==> src/rtl/bpm_pkg.sv <==
// bpm_pkg: shared types and constants for the BPM display driver.
// Holds the converter state encoding, digit select, and 7-segment decode.
package bpm_pkg;

   typedef enum logic [1:0] {ST_IDLE, ST_CONVERT, ST_COMMIT} state_e;
   typedef enum logic [1:0] {SEL_ONES, SEL_TENS, SEL_HUNDREDS} sel_e;

   localparam logic [6:0] SEG_BLANK = 7'h7F;
   localparam logic [2:0] AN_OFF    = 3'b111;

   // Active-low {g,f,e,d,c,b,a}; anything outside 0..9 stays dark.
   function automatic logic [6:0] seg_decode(input logic [3:0] d);
      case (d)
         4'd0:    return 7'h40;
         4'd1:    return 7'h79;
         4'd2:    return 7'h24;
         4'd3:    return 7'h30;
         4'd4:    return 7'h19;
         4'd5:    return 7'h12;
         4'd6:    return 7'h02;
         4'd7:    return 7'h78;
         4'd8:    return 7'h00;
         4'd9:    return 7'h10;
         default: return SEG_BLANK;
      endcase
   endfunction

   function automatic logic [3:0] dd_adjust(input logic [3:0] n);
      return (n >= 4'd5) ? n + 4'd3 : n;
   endfunction

endpackage

==> src/rtl/bin2bcd_seq.sv <==
// bin2bcd_seq: sequential double-dabble, 8-bit binary to 3 BCD digits in 8 shifts.
// A start in any state reloads the register, so the most recent value always wins.
module bin2bcd_seq
   import bpm_pkg::*;
(
   input  logic        clk,
   input  logic        rst_n,
   input  logic        start,
   input  logic [7:0]  bin,
   output logic        busy,
   output logic        done,
   output logic [11:0] bcd
);

   state_e      state_q, state_d;
   logic [19:0] sr_q, sr_d, adj;
   logic [2:0]  cnt_q, cnt_d;

   assign adj = {dd_adjust(sr_q[19:16]), dd_adjust(sr_q[15:12]), dd_adjust(sr_q[11:8]), sr_q[7:0]};

   always_comb begin
      state_d = state_q;
      sr_d    = sr_q;
      cnt_d   = cnt_q;
      if (start) begin
         state_d = ST_CONVERT;
         sr_d    = {12'b0, bin};
         cnt_d   = '0;
      end else if (state_q == ST_CONVERT) begin
         sr_d    = {adj[18:0], 1'b0};
         cnt_d   = cnt_q + 3'd1;
         state_d = (cnt_q == 3'd7) ? ST_COMMIT : ST_CONVERT;
      end else if (state_q == ST_COMMIT) begin
         state_d = ST_IDLE;
      end
   end

   always_ff @(posedge clk or negedge rst_n) begin
      if (!rst_n) begin
         state_q <= ST_IDLE;
         sr_q    <= '0;
         cnt_q   <= '0;
      end else begin
         state_q <= state_d;
         sr_q    <= sr_d;
         cnt_q   <= cnt_d;
      end
   end

   assign busy = (state_q != ST_IDLE);
   assign done = (state_q == ST_COMMIT);
   assign bcd  = sr_q[19:8];

endmodule

==> src/rtl/bpm_display_driver.sv <==
// bpm_display_driver: converts a BPM value to BCD and multiplexes it onto a
// 3-digit common-anode 7-segment display with leading-zero blanking.
module bpm_display_driver
   import bpm_pkg::*;
#(
   parameter int CLK_FREQ_HZ = 10_000_000,
   parameter int DIGIT_HZ    = 1_000
) (
   input  logic       clk,
   input  logic       rst_n,
   input  logic [7:0] bpm_in,
   input  logic       bpm_load,
   output logic [6:0] seg_n,
   output logic [2:0] an_n,
   output logic       busy,
   output logic       done
);

   localparam int DIGIT_PERIOD = CLK_FREQ_HZ / DIGIT_HZ;
   localparam int CW = (DIGIT_PERIOD > 1) ? $clog2(DIGIT_PERIOD) : 1;

   logic [11:0]   bcd, dig_q, dig_d;
   logic          conv_done, blank_q, wrap, dark;
   logic [CW-1:0] scan_q, scan_d;
   sel_e          sel_q, sel_d;
   logic [3:0]    nib;
   logic [6:0]    seg_q, seg_d;
   logic [2:0]    an_q, an_d;

   bin2bcd_seq u_conv (
      .clk   (clk),
      .rst_n (rst_n),
      .start (bpm_load),
      .bin   (bpm_in),
      .busy  (busy),
      .done  (conv_done),
      .bcd   (bcd)
   );

   always_comb begin
      dig_d  = conv_done ? bcd : dig_q;
      wrap   = (scan_q == CW'(DIGIT_PERIOD - 1));
      scan_d = wrap ? '0 : scan_q + CW'(1);
      sel_d  = !wrap ? sel_q : (sel_q == SEL_ONES) ? SEL_TENS : (sel_q == SEL_TENS) ? SEL_HUNDREDS : SEL_ONES;
      nib    = (sel_q == SEL_HUNDREDS) ? dig_q[11:8] : (sel_q == SEL_TENS) ? dig_q[7:4] : dig_q[3:0];
      // Leading zeros go dark; the ones digit is only darkened by the blank flag.
      dark   = blank_q | ((sel_q == SEL_HUNDREDS) & ~|dig_q[11:8]) | ((sel_q == SEL_TENS) & ~|dig_q[11:4]);
      seg_d  = dark ? SEG_BLANK : seg_decode(nib);
      an_d   = (sel_q == SEL_HUNDREDS) ? 3'b011 : (sel_q == SEL_TENS) ? 3'b101 : 3'b110;
   end

   always_ff @(posedge clk or negedge rst_n) begin
      if (!rst_n) begin
         dig_q   <= '0;
         blank_q <= 1'b1;
         scan_q  <= '0;
         sel_q   <= SEL_ONES;
         seg_q   <= SEG_BLANK;
         an_q    <= AN_OFF;
      end else begin
         dig_q   <= dig_d;
         blank_q <= (bpm_in == 8'd0);
         scan_q  <= scan_d;
         sel_q   <= sel_d;
         seg_q   <= seg_d;
         an_q    <= an_d;
      end
   end

   assign seg_n = seg_q;
   assign an_n  = an_q;
   assign done  = conv_done;

endmodule

==> config.mk <==
export PLATFORM = ihp-sg13g2
export DESIGN_NAME = bpm_display_driver
export DESIGN_NICKNAME = d
export VERILOG_FILES = /design/src/rtl/bpm_pkg.sv /design/src/rtl/bin2bcd_seq.sv /design/src/rtl/bpm_display_driver.sv
export SDC_FILE = /design/constraint.sdc
export NUM_CORES = 1
export LEC_CHECK = 0
export BUFFER_PORTS_ARGS = -buffer_cell sg13g2_buf_4
export CAP_MARGIN = 30
export CORE_ASPECT_RATIO = 2
export CORE_MARGIN = 20
export CORE_UTILIZATION = 35
export DETAILED_ROUTE_END_ITERATION = 12
export SLEW_MARGIN = 40
export SYNTH_ARGS = -nofsm -noshare
export SYNTH_HDL_FRONTEND = slang
export SYNTH_HIERARCHICAL = 1
export SYNTH_SLANG_ARGS = --single-unit
==> constraint.sdc <==
create_clock -name clk -period 2.3 [get_ports clk]
set_input_delay 0.115 -clock clk [delete_from_list [all_inputs] [get_ports clk]]
set_output_delay 0.115 -clock clk [all_outputs]
set_load 0.02 [all_outputs]
==> impl_metrics.py, run 1 <==
metrics = {
    "run_status": {
        "status": "finished, violations left",
        "violations": "fanout limit",
    },
    "detailed_routing": {
        "vias": 2080,
        "postRouteWirelength_mm": 8.28,
        "drt_iter0_drc": 92,
        "drtPass1Iterations": 4,
        "drc": 0,
        "wire_per_inst_um": 24.6,
        "via_per_inst": 6.17,
        "ant_nets": 0,
        "drt-metal2-wl_mm": 5.24,
        "routed-wl-metal3_mm": 2.92,
        "wl_metal4_um": 125,
    },
    "synth": {
        "syn_avg_cell_area_um2": 19.7,
        "yosys_warnings": 4,
        "yosysSeqAreaShare": 0.556,
        "synth_seq_cells": 64,
        "syn_area_mm2": 0.00564,
        "syn_inst": 286,
        "synth_fp_nets": 297,
        "ys.flop_type": "dfrbpq_1",
        "synth_cell_type_count": 29,
    },
    "pwr": {
        "vdd_drop_max_mv": 3.28,
        "leakage_nw": 598,
        "finalPower_w": 0.00303,
        "p_per_area_mw_per_mm2": 450,
    },
    "grt": {
        "top_usage_layer": "Metal2",
        "grt_use_metal2": 0.131,
        "grt_max_degree": 17,
        "antenna_found_initial": 0,
        "grt_pass1_vias": 2130,
        "grt_pass1_wl_mm": 13.5,
        "use_metal4": 0,
        "grt_usage": 0.0435,
        "grt_use_metal3": 0.0539,
        "grt_overflow": 0,
    },
    "sta": {
        "timing.final.ws_setup_ps": 893,
        "rsz0062_at_grt": "false",
        "drv_fanout": 1,
        "tns_ps": 0,
        "fmax_ghz": 0.711,
        "finalCritPeriodShare": 0.612,
        "worst_pin_slew_ps": 385,
        "slew_headroom": 0.847,
        "finalSetupViolCount": 0,
        "skew_ps": 2.69,
        "hold_viol_final": 0,
        "fin_crit_ps": 1410,
        "maxSlewViolCount": 0,
    },
    "floorplan": {
        "fp.coreArea_mm2": 0.0155,
        "ios": 23,
        "die_w_um": 130,
        "well_tap_count": 0,
        "die_area_mm2": 0.0285,
        "die_y_um": 220,
        "initial_core_util": 0.363,
        "rows": 46,
    },
    "finish": {
        "multi_input_area_mm2": 0.00219,
        "seqCellArea_mm2": 0.00314,
        "diodes": 0,
        "final_common_cell": "dfrbpq_1",
        "fillCellCount": 912,
        "drive_above_1_share": 0.157,
        "finalNetCount": 350,
        "syn_to_final_growth_pct": 19.2,
        "final_cell_mix": "dfrbpq_1 (64), mux2_1 (31), nor2_1 (29), inv_1 (23), buf_4 (22)",
    },
    "placement": {
        "dp_hpwl_mm": 6.05,
        "portBuffers": 22,
        "gp_congestion": 0.502,
        "dp_slack_ps": 898,
    },
    "worst_setup_path": {
        "path_max_fanout": 7,
        "cp.required_ps": 2470,
        "cp.arrival_ps": 1580,
        "startpoint_type": "flop",
        "end_kind": "flop",
        "critPathKind": "flop to flop",
    },
    "clock_tree": {
        "cts_sinks": 64,
        "root_buffer": "buf_8",
        "cts_setup_buffers": 0,
        "clock_path_buffers": 2,
        "postCtsHoldBufs": 1,
        "clock_latency_ps": 290,
        "cts.repair.resized": 0,
        "htreeDepth": 4,
        "clkSlewWorstSetupHoldPaths_ps": 30,
        "cts_tree": "done",
        "cts_buffers": 17,
    },
    "hold_path": {
        "hold_class": "input pin to flop",
    },
    "run": {
        "cap_violations": 0,
    },
}
-- Yosys cell counts, types with 2 or more instances --
master | instances | area (um^2)
dfrbpq_1 | 64 | 3140
mux2_1 | 31 | 562
nor2_1 | 29 | 210
inv_1 | 23 | 125
nand2_1 | 20 | 145
o21ai_1 | 18 | 163
a21oi_1 | 13 | 118
xnor2_1 | 11 | 160
mux2_2 | 9 | 180
nand3_1 | 8 | 72.6
xor2_1 | 8 | 116
a21o_1 | 6 | 76.2
nor2b_1 | 6 | 54.4
a221oi_1 | 5 | 72.6
a22oi_1 | 5 | 54.2
nor3_1 | 5 | 45.4
buf_2 | 4 | 36.3
nor4_1 | 4 | 43.5
buf_1 | 3 | 21.8
or2_1 | 3 | 27.2
buf_16 | 2 | 90.7
nand4_1 | 2 | 21.8
-- critical path: stages (launching register included) --
cell,delay (ps)
dfrbpq_1,230
buf_1,210
mux2_2,220
mux2_1,130
buf_1,140
or2_1,170
a21o_1,130
a21oi_2,60
-- power by group --
| part | internal (W) | switching (W) |
|---|---|---|
| Clock | 0.00104 | 0.000378 |
| Sequential | 0.00151 | 0.0000159 |
| Combinational | 0.0000436 | 0.0000429 |
| Total | 0.00259 | 0.000437 |
-- per-layer routing --
metal | up-vias | share of wire
Metal1 | 1129 | -
Metal2 | 923 | 0.63
Metal3 | 28 | 0.35
Metal4 | 0 | 0.015
Metal5 | - | 0
-- kinds of logic (layout without fill, tap and decap cells) --
kind of cell | Yosys count | after routing | share of synthesized area
compound gates | 48 | 48 | 0.0884
xor+xnor | 19 | 19 | 0.0489
mux | 40 | 40 | 0.132
buf+inv | 35 | 86 | 0.0566
simple gates | 80 | 80 | 0.119
flops | 64 | 64 | 0.556
-- state kept, by name, summed over array words and instances (netlist names) --
name,flops
u_conv/state_q,2
u_conv/sr_q,20
u_conv/cnt_q,3
blank_q,1
sel_q,2
an_n,3
dig_q,12
scan_q,14
seg_n,7
-- layout make-up --
type | count | share of cell area
sequential | 64 | 0.466
timing repair buffer | 45 | 0.0777
inverter | 24 | 0.0197
multi-input combinational | 187 | 0.325
clock buffer | 17 | 0.111
-- metrics by stage --
stage	cells	hold slack, ps	cell area [um^2]	utilization
2_1_floorplan	286	171	5640	-
3_3_place_gp	316	281	5910	0.381
3_5_place_dp	316	284	5910	0.381
4_1_cts	334	5.26	6680	0.430
5_1_grt	337	2.53	6730	0.433
6_report	337	21.4	6730	0.433
-- final timing paths --
kind                       cells after the start      start                end  slack (ps)
max                                            7   sel_q[1]           seg_n[0]         890
min                                            2  bpm_in[1]     u_conv/sr_q[1]          20
max reg2reg                                    7   sel_q[1]           seg_n[0]         890
min reg2reg                                    1  scan_q[1]          scan_q[1]         290
max in group asynchronous                      4      rst_n  u_conv/state_q[1]        1520
min in group asynchronous                      1      rst_n           seg_n[0]          30
No activity file was read; power rests on OpenSTA's default activity.
==> run 2, diff against run 1 <==
- ABC_AREA: default -> 1
- clock period: 2.3 -> 1.25 ns (I/O delays scaled with it)
==> run 2 against run 1 <==
Synthesized cell count grew 11%. Hold slack lost 16 ps. Worst setup slack lost 820 ps. Via count grew 8.6%. Cell area shrank 0.19%. The flow still finishes with violations (fanout limit). First-iteration DRC count shrank 9.8%. Non-clock buffer count grew 15. Critical path type unchanged. Clock-buffer cell count is the same. Flip-flop and latch count is the same. Maximum frequency grew 19%. Routed wire length is essentially flat.
==> impl_metrics.py, run 2 <==
metrics = {
    "pwr": {
        "clkPwrFrac": 0.470,
        "p_per_area_mw_per_mm2": 824,
        "p_switching_w": 0.000789,
        "intPower_w": 0.00474,
        "vdd_drop_max_mv": 6.21,
        "leakage_nw": 546,
        "seqPwrFrac": 0.504,
        "switching_share": 0.143,
        "combPwrFrac": 0.026,
    },
    "sta": {
        "hold_viol_final": 0,
        "worst_pin_slew_ps": 288,
        "skew_ps": 9.37,
        "rsz0062_at_grt": "true",
        "timing.final.ws_setup_ps": 72.7,
        "slew_headroom": 0.885,
        "drv_fanout": 1,
        "fmax_ghz": 0.849,
        "fin_crit_ps": 1180,
        "maxSlewViolCount": 0,
        "finalSetupViolCount": 0,
        "finalCritPeriodShare": 0.942,
    },
    "finish": {
        "final_common_cell": "dfrbpq_1",
        "multi_input_area_mm2": 0.00183,
        "reg_top3": "u_conv/sr_q (20), scan_q (14), dig_q (12)",
        "largest_reg_flops": 20,
        "diodes": 0,
        "drive_above_1_share": 0.146,
        "final_util": 0.457,
        "final_area_mm2": 0.00672,
        "fillCellCount": 871,
        "syn_to_final_growth_pct": 26.8,
        "seqCellArea_mm2": 0.00314,
        "top_register": "u_conv/sr_q",
        "final_cell_mix": "dfrbpq_1 (64), nand2_1 (58), inv_1 (50), o21ai_1 (27)",
        "finalNetCount": 403,
        "instances_no_fill": 390,
    },
    "worst_setup_path": {
        "end_kind": "flop",
        "slowest_stage": "o21ai_1",
        "worst-r2r-setup-slack_ps": 70,
        "r2r_end": "seg_n[1]",
        "critPathMaxStageDelay_ps": 210,
        "cp-endpoint": "seg_n[1]",
        "critPathTopFamily": "compound AO/OA/AOI/OAI gates",
        "cp.required_ps": 1420,
        "critPathKind": "flop to flop",
        "critPathLaunch": "sel_q[1]",
        "startpoint_type": "flop",
        "path_cells": "inv_1 > nand2_2 > inv_2 > nand2_1 > inv_1 > a21oi_1 > o21ai_1 > o21ai_1 > buf_1 > a21oi_1",
        "path_max_fanout": 5,
        "cp_num_buf_inv": 4,
        "cp.depth": 10,
        "r2r_cells": 10,
        "r2r_start": "sel_q[1]",
        "cp.arrival_ps": 1350,
    },
    "detailed_routing": {
        "drc": 0,
        "routed-wl-metal3_mm": 2.94,
        "wire_per_inst_um": 21.2,
        "drtPass1Iterations": 4,
        "ant_nets": 0,
        "drt-metal2-wl_mm": 5.16,
        "wl_metal4_um": 183,
        "postRouteWirelength_mm": 8.28,
        "vias": 2259,
        "via_per_inst": 5.79,
        "drt_iter0_drc": 83,
    },
    "synth": {
        "yosysSeqAreaShare": 0.592,
        "syn_avg_cell_area_um2": 16.6,
        "synth_seq_cells": 64,
        "synth_cell_type_count": 27,
        "syn_area_mm2": 0.00529,
        "ys.flop_type": "dfrbpq_1",
        "synth_fp_nets": 329,
        "synth_top_cell_area_share": 0.592,
        "yosys_warnings": 4,
        "yosysMostFrequentCell": "dfrbpq_1",
        "synth.top_cells.by_area": "dfrbpq_1 (59%), nand2_1 (8.2%), inv_1 (5.2%)",
        "synth.largest_area_cell": "dfrbpq_1",
        "ys_top_cells_by_count": "dfrbpq_1 (64), nand2_1 (60), inv_1 (51)",
        "syn_inst": 318,
    },
    "grt": {
        "grt_usage": 0.0452,
        "antenna_found_initial": 0,
        "grt_pass1_wl_mm": 13.5,
        "grt_pass1_vias": 2258,
        "grt_overflow": 0,
        "grt_max_degree": 17,
    },
    "run_status": {
        "violations": "fanout limit",
        "status": "finished, violations left",
    },
    "floorplan": {
        "die_y_um": 214,
        "rows": 45,
        "die_area_mm2": 0.0272,
        "die_w_um": 127,
        "well_tap_count": 0,
        "fp.coreArea_mm2": 0.0147,
        "ios": 23,
        "initial_core_util": 0.360,
    },
    "placement": {
        "place_area_mm2": 0.00576,
        "placed_cells": 360,
        "gp_congestion": 0.499,
        "portBuffers": 22,
        "dp_hpwl_mm": 6.26,
        "dp_slack_ps": 32.5,
    },
    "hold_path": {
        "hold_class": "input pin to async pin",
    },
    "clock_tree": {
        "clkSlewWorstSetupHoldPaths_ps": 30,
        "cts_sinks": 64,
        "cts_buffers": 17,
        "htreeDepth": 4,
        "clock_path_buffers": 2,
        "cts_tree": "done",
        "clock_latency_ps": 290,
        "root_buffer": "buf_8",
    },
    "run": {
        "cap_violations": 0,
    },
}
==> run 2: layout make-up <==
| cell class | instances | area share |
|---|---|---|
| clock buffer | 17 | 0.112 |
| inverter | 54 | 0.0449 |
| multi-input combinational | 195 | 0.272 |
| sequential | 64 | 0.467 |
| timing repair buffer | 60 | 0.105 |
==> run 2: per-layer routing <==
layer,up-vias,global-route usage,part of all wire
Metal5,-,0,0
Metal4,0,0,0.022
Metal3,46,0.0612,0.36
Metal2,987,0.128,0.62
Metal1,1226,-,-
==> run 2: logic make-up (layout without fill, tap and decap cells) <==
group / count (synthesis) / after routing / share of synthesized area
simple gates: 129 / 129 / 0.203
flops: 64 / 64 / 0.592
buf+inv: 59 / 131 / 0.0665
compound gates: 51 / 51 / 0.0928
xor+xnor: 8 / 8 / 0.0219
mux: 7 / 7 / 0.0240
==> run 2: through the flow <==
step / hold slack (ps) / total power, W / setup TNS [ps]
after floorplan: 160 / 0.00286 / 0
after global placement: 229 / 0.00293 / 0
after detailed placement: 238 / 0.00293 / 0
after CTS: 2.44 / 0.00557 / 0
after global routing: 7.71 / 0.00568 / -82.3
final: 5.50 / 0.00553 / 0
==> run 2: repair_timing <==
action | CTS | global route
endpoints found under the hold margin | 12 | 0
endpoints found under the setup margin | 0 | 7
hold buffers | 10 | 0
setup buffers | 0 | 3
gates resized for setup | 0 | 6
==> run 2: power groups by stage <==
stage | Combinational, W | Clock [W] | Sequential (W)
after floorplan | 0.0000577 | 0 | 0.00280
after global placement | 0.000124 | 0 | 0.00281
after detailed placement | 0.000126 | 0 | 0.00281
after CTS | 0.000144 | 0.00264 | 0.00278
after global routing | 0.000161 | 0.00273 | 0.00279
final | 0.000145 | 0.00260 | 0.00279
==> run 2: worst reg2reg max path, stage delays in order (launching register included) <==
cell	delay, ps
dfrbpq_1	190
inv_1	80
nand2_2	60
inv_2	50
nand2_1	40
inv_1	40
a21oi_1	90
o21ai_1	130
o21ai_1	210
buf_1	130
a21oi_1	30
==> run 2: how the worst min path moves through the flow <==
stage	from	to	slack [ps]	cells past startpoint
2_1_floorplan	rst_n	an_n[0]	160	0
3_3_place_gp	bpm_load	u_conv/cnt_q[2]	230	2
3_5_place_dp	bpm_load	u_conv/cnt_q[2]	240	2
4_1_cts	rst_n	u_conv/sr_q[12]	2	1
5_1_grt	rst_n	u_conv/sr_q[12]	8	1
6_report	rst_n	u_conv/sr_q[12]	6	1
==> run 3, diff against run 2 <==
==> constraint.sdc (replaced) <==
create_clock -name clk -period 1.25 [get_ports clk]
set_input_delay 0.25 -clock clk [delete_from_list [all_inputs] [get_ports clk]]
set_output_delay 0.25 -clock clk [all_outputs]
set_load 0.02 [all_outputs]
==> run 3 against run 2 <==
The run still ends with fanout limit unresolved. Flip-flop and latch count did not move. Routed wire length grew 0.13%. Sequential share of layout area up 0.81 points. Hold slack better by 120 ps. Critical path type unchanged.
==> impl_metrics.py, run 3 (synthesized netlist as in run 2, its figures left out) <==
metrics = {
    "floorplan": {
        "well_tap_count": 0,
        "die_w_um": 127,
        "die_y_um": 214,
        "rows": 45,
        "die_area_mm2": 0.0272,
        "fp.coreArea_mm2": 0.0147,
        "ios": 23,
        "initial_core_util": 0.360,
    },
    "clock_tree": {
        "postCtsHoldBufs": 0,
        "root_buffer": "buf_8",
        "clock_path_buffers": 2,
        "cts_sinks": 64,
        "cts_tree": "done",
        "clock_latency_ps": 290,
        "clkSlewWorstSetupHoldPaths_ps": 30,
        "cts_buffers": 17,
        "htreeDepth": 4,
    },
    "placement": {
        "placed_cells": 363,
        "dp_hpwl_mm": 6.31,
        "portBuffers": 22,
        "gp_congestion": 0.498,
        "dp_slack_ps": 44.2,
    },
    "sta": {
        "maxSlewViolCount": 0,
        "slew_headroom": 0.901,
        "fin_crit_ps": 1200,
        "timing.final.ws_setup_ps": 53.0,
        "worst_pin_slew_ps": 249,
        "finalSetupViolCount": 0,
        "fmax_ghz": 0.835,
        "whs_ps": 127,
        "skew_ps": 16.7,
        "drv_fanout": 1,
        "hold_viol_final": 0,
        "tns_ps": 0,
        "finalCritPeriodShare": 0.958,
    },
    "finish": {
        "instances_no_fill": 383,
        "syn_to_final_growth_pct": 24.7,
        "largest_reg_flops": 20,
        "final_cell_mix": "dfrbpq_1 (64), nand2_1 (58), inv_1 (49), o21ai_1 (27), buf_1 (25)",
        "drive_above_1_share": 0.164,
        "reg_top3": "u_conv/sr_q (20), scan_q (14), dig_q (12)",
        "final_common_cell": "dfrbpq_1",
        "fillCellCount": 892,
        "diodes": 0,
        "finalNetCount": 396,
        "top_register": "u_conv/sr_q",
    },
    "detailed_routing": {
        "drt_iter0_drc": 99,
        "drc": 0,
        "wire_per_inst_um": 21.7,
        "via_per_inst": 5.74,
        "ant_nets": 0,
        "drtPass1Iterations": 4,
        "postRouteWirelength_mm": 8.29,
        "vias": 2200,
    },
    "hold_path": {
        "hold_class": "input pin to flop",
    },
    "worst_setup_path": {
        "cp.required_ps": 1420,
        "startpoint_type": "flop",
        "critPathKind": "flop to flop",
        "end_kind": "flop",
        "cp.arrival_ps": 1360,
        "path_max_fanout": 5,
    },
    "grt": {
        "grt_pass1_wl_mm": 13.2,
        "antenna_found_initial": 0,
        "grt_overflow": 0,
        "grt_pass1_vias": 2177,
        "grt_usage": 0.0451,
        "grt_max_degree": 17,
    },
    "run": {
        "cap_violations": 0,
    },
    "run_status": {
        "violations": "fanout limit",
        "status": "finished, violations left",
    },
    "pwr": {
        "leakage_nw": 547,
        "vdd_drop_max_mv": 4.68,
        "p_per_area_mw_per_mm2": 834,
    },
}
[run 3: worst paths after layout]
check                                from           endpoint  slack (ps)  cells past startpoint
worst max-delay path             sel_q[0]           seg_n[1]          50                      9
worst min-delay path             bpm_load    u_conv/cnt_q[2]         130                      2
worst max register to register   sel_q[0]           seg_n[1]          50                      9
worst min register to register  scan_q[2]          scan_q[2]         280                      2
max in group asynchronous           rst_n  u_conv/state_q[0]         680                      3
min in group asynchronous           rst_n           dig_q[9]         180                      1
[run 3: power breakdown]
group | internal (W) | switching, W | total, W
combinational | 0.0000529 | 0.0000764 | 0.000129
clock | 0.00191 | 0.000680 | 0.00259
sequential | 0.00277 | 0.0000181 | 0.00279
total | 0.00473 | 0.000775 | 0.00551
[run 3: stage by stage]
step / area, um^2 / util / total power (W)
6_report: 6600 / 0.449 / 0.00551
5_1_grt: 6600 / 0.449 / 0.00566
4_1_cts: 6540 / 0.445 / 0.00556
3_5_place_dp: 5790 / 0.394 / 0.00294
3_3_place_gp: 5790 / 0.394 / 0.00293
2_1_floorplan: 5290 / - / 0.00286
[run 3: what timing repair did]
item / CTS / global route
hold endpoints to repair: 0 / 0
resized for setup: 0 / 10
endpoints found under the setup margin: 0 / 9
setup buffers: 0 / 3
[run 3: layer usage]
metal   up-vias  routed length (um)  GRT usage
Metal5        -                   0          0
Metal2      943                5150      0.131
Metal4        0                 189          0
Metal1     1219                   -          -
Metal3       38                2950     0.0587
[run 3: worst max-delay path: stages, from the launching register on]
cell and delay [ps]:
dfrbpq_1 220, inv_1 60, nand2_1 50, nand2_2 90
nor2_1 70, nand2b_1 120, nor2_2 70, o21ai_1 220
buf_1 130, a21oi_1 40
[run 3: area by class of cell]
type                       count  area (um^2)  area share
multi-input combinational    195         1840       0.278
inverter                      54          303      0.0459
timing repair buffer          53          575      0.0871
sequential                    64         3140       0.475
clock buffer                  17          749       0.114
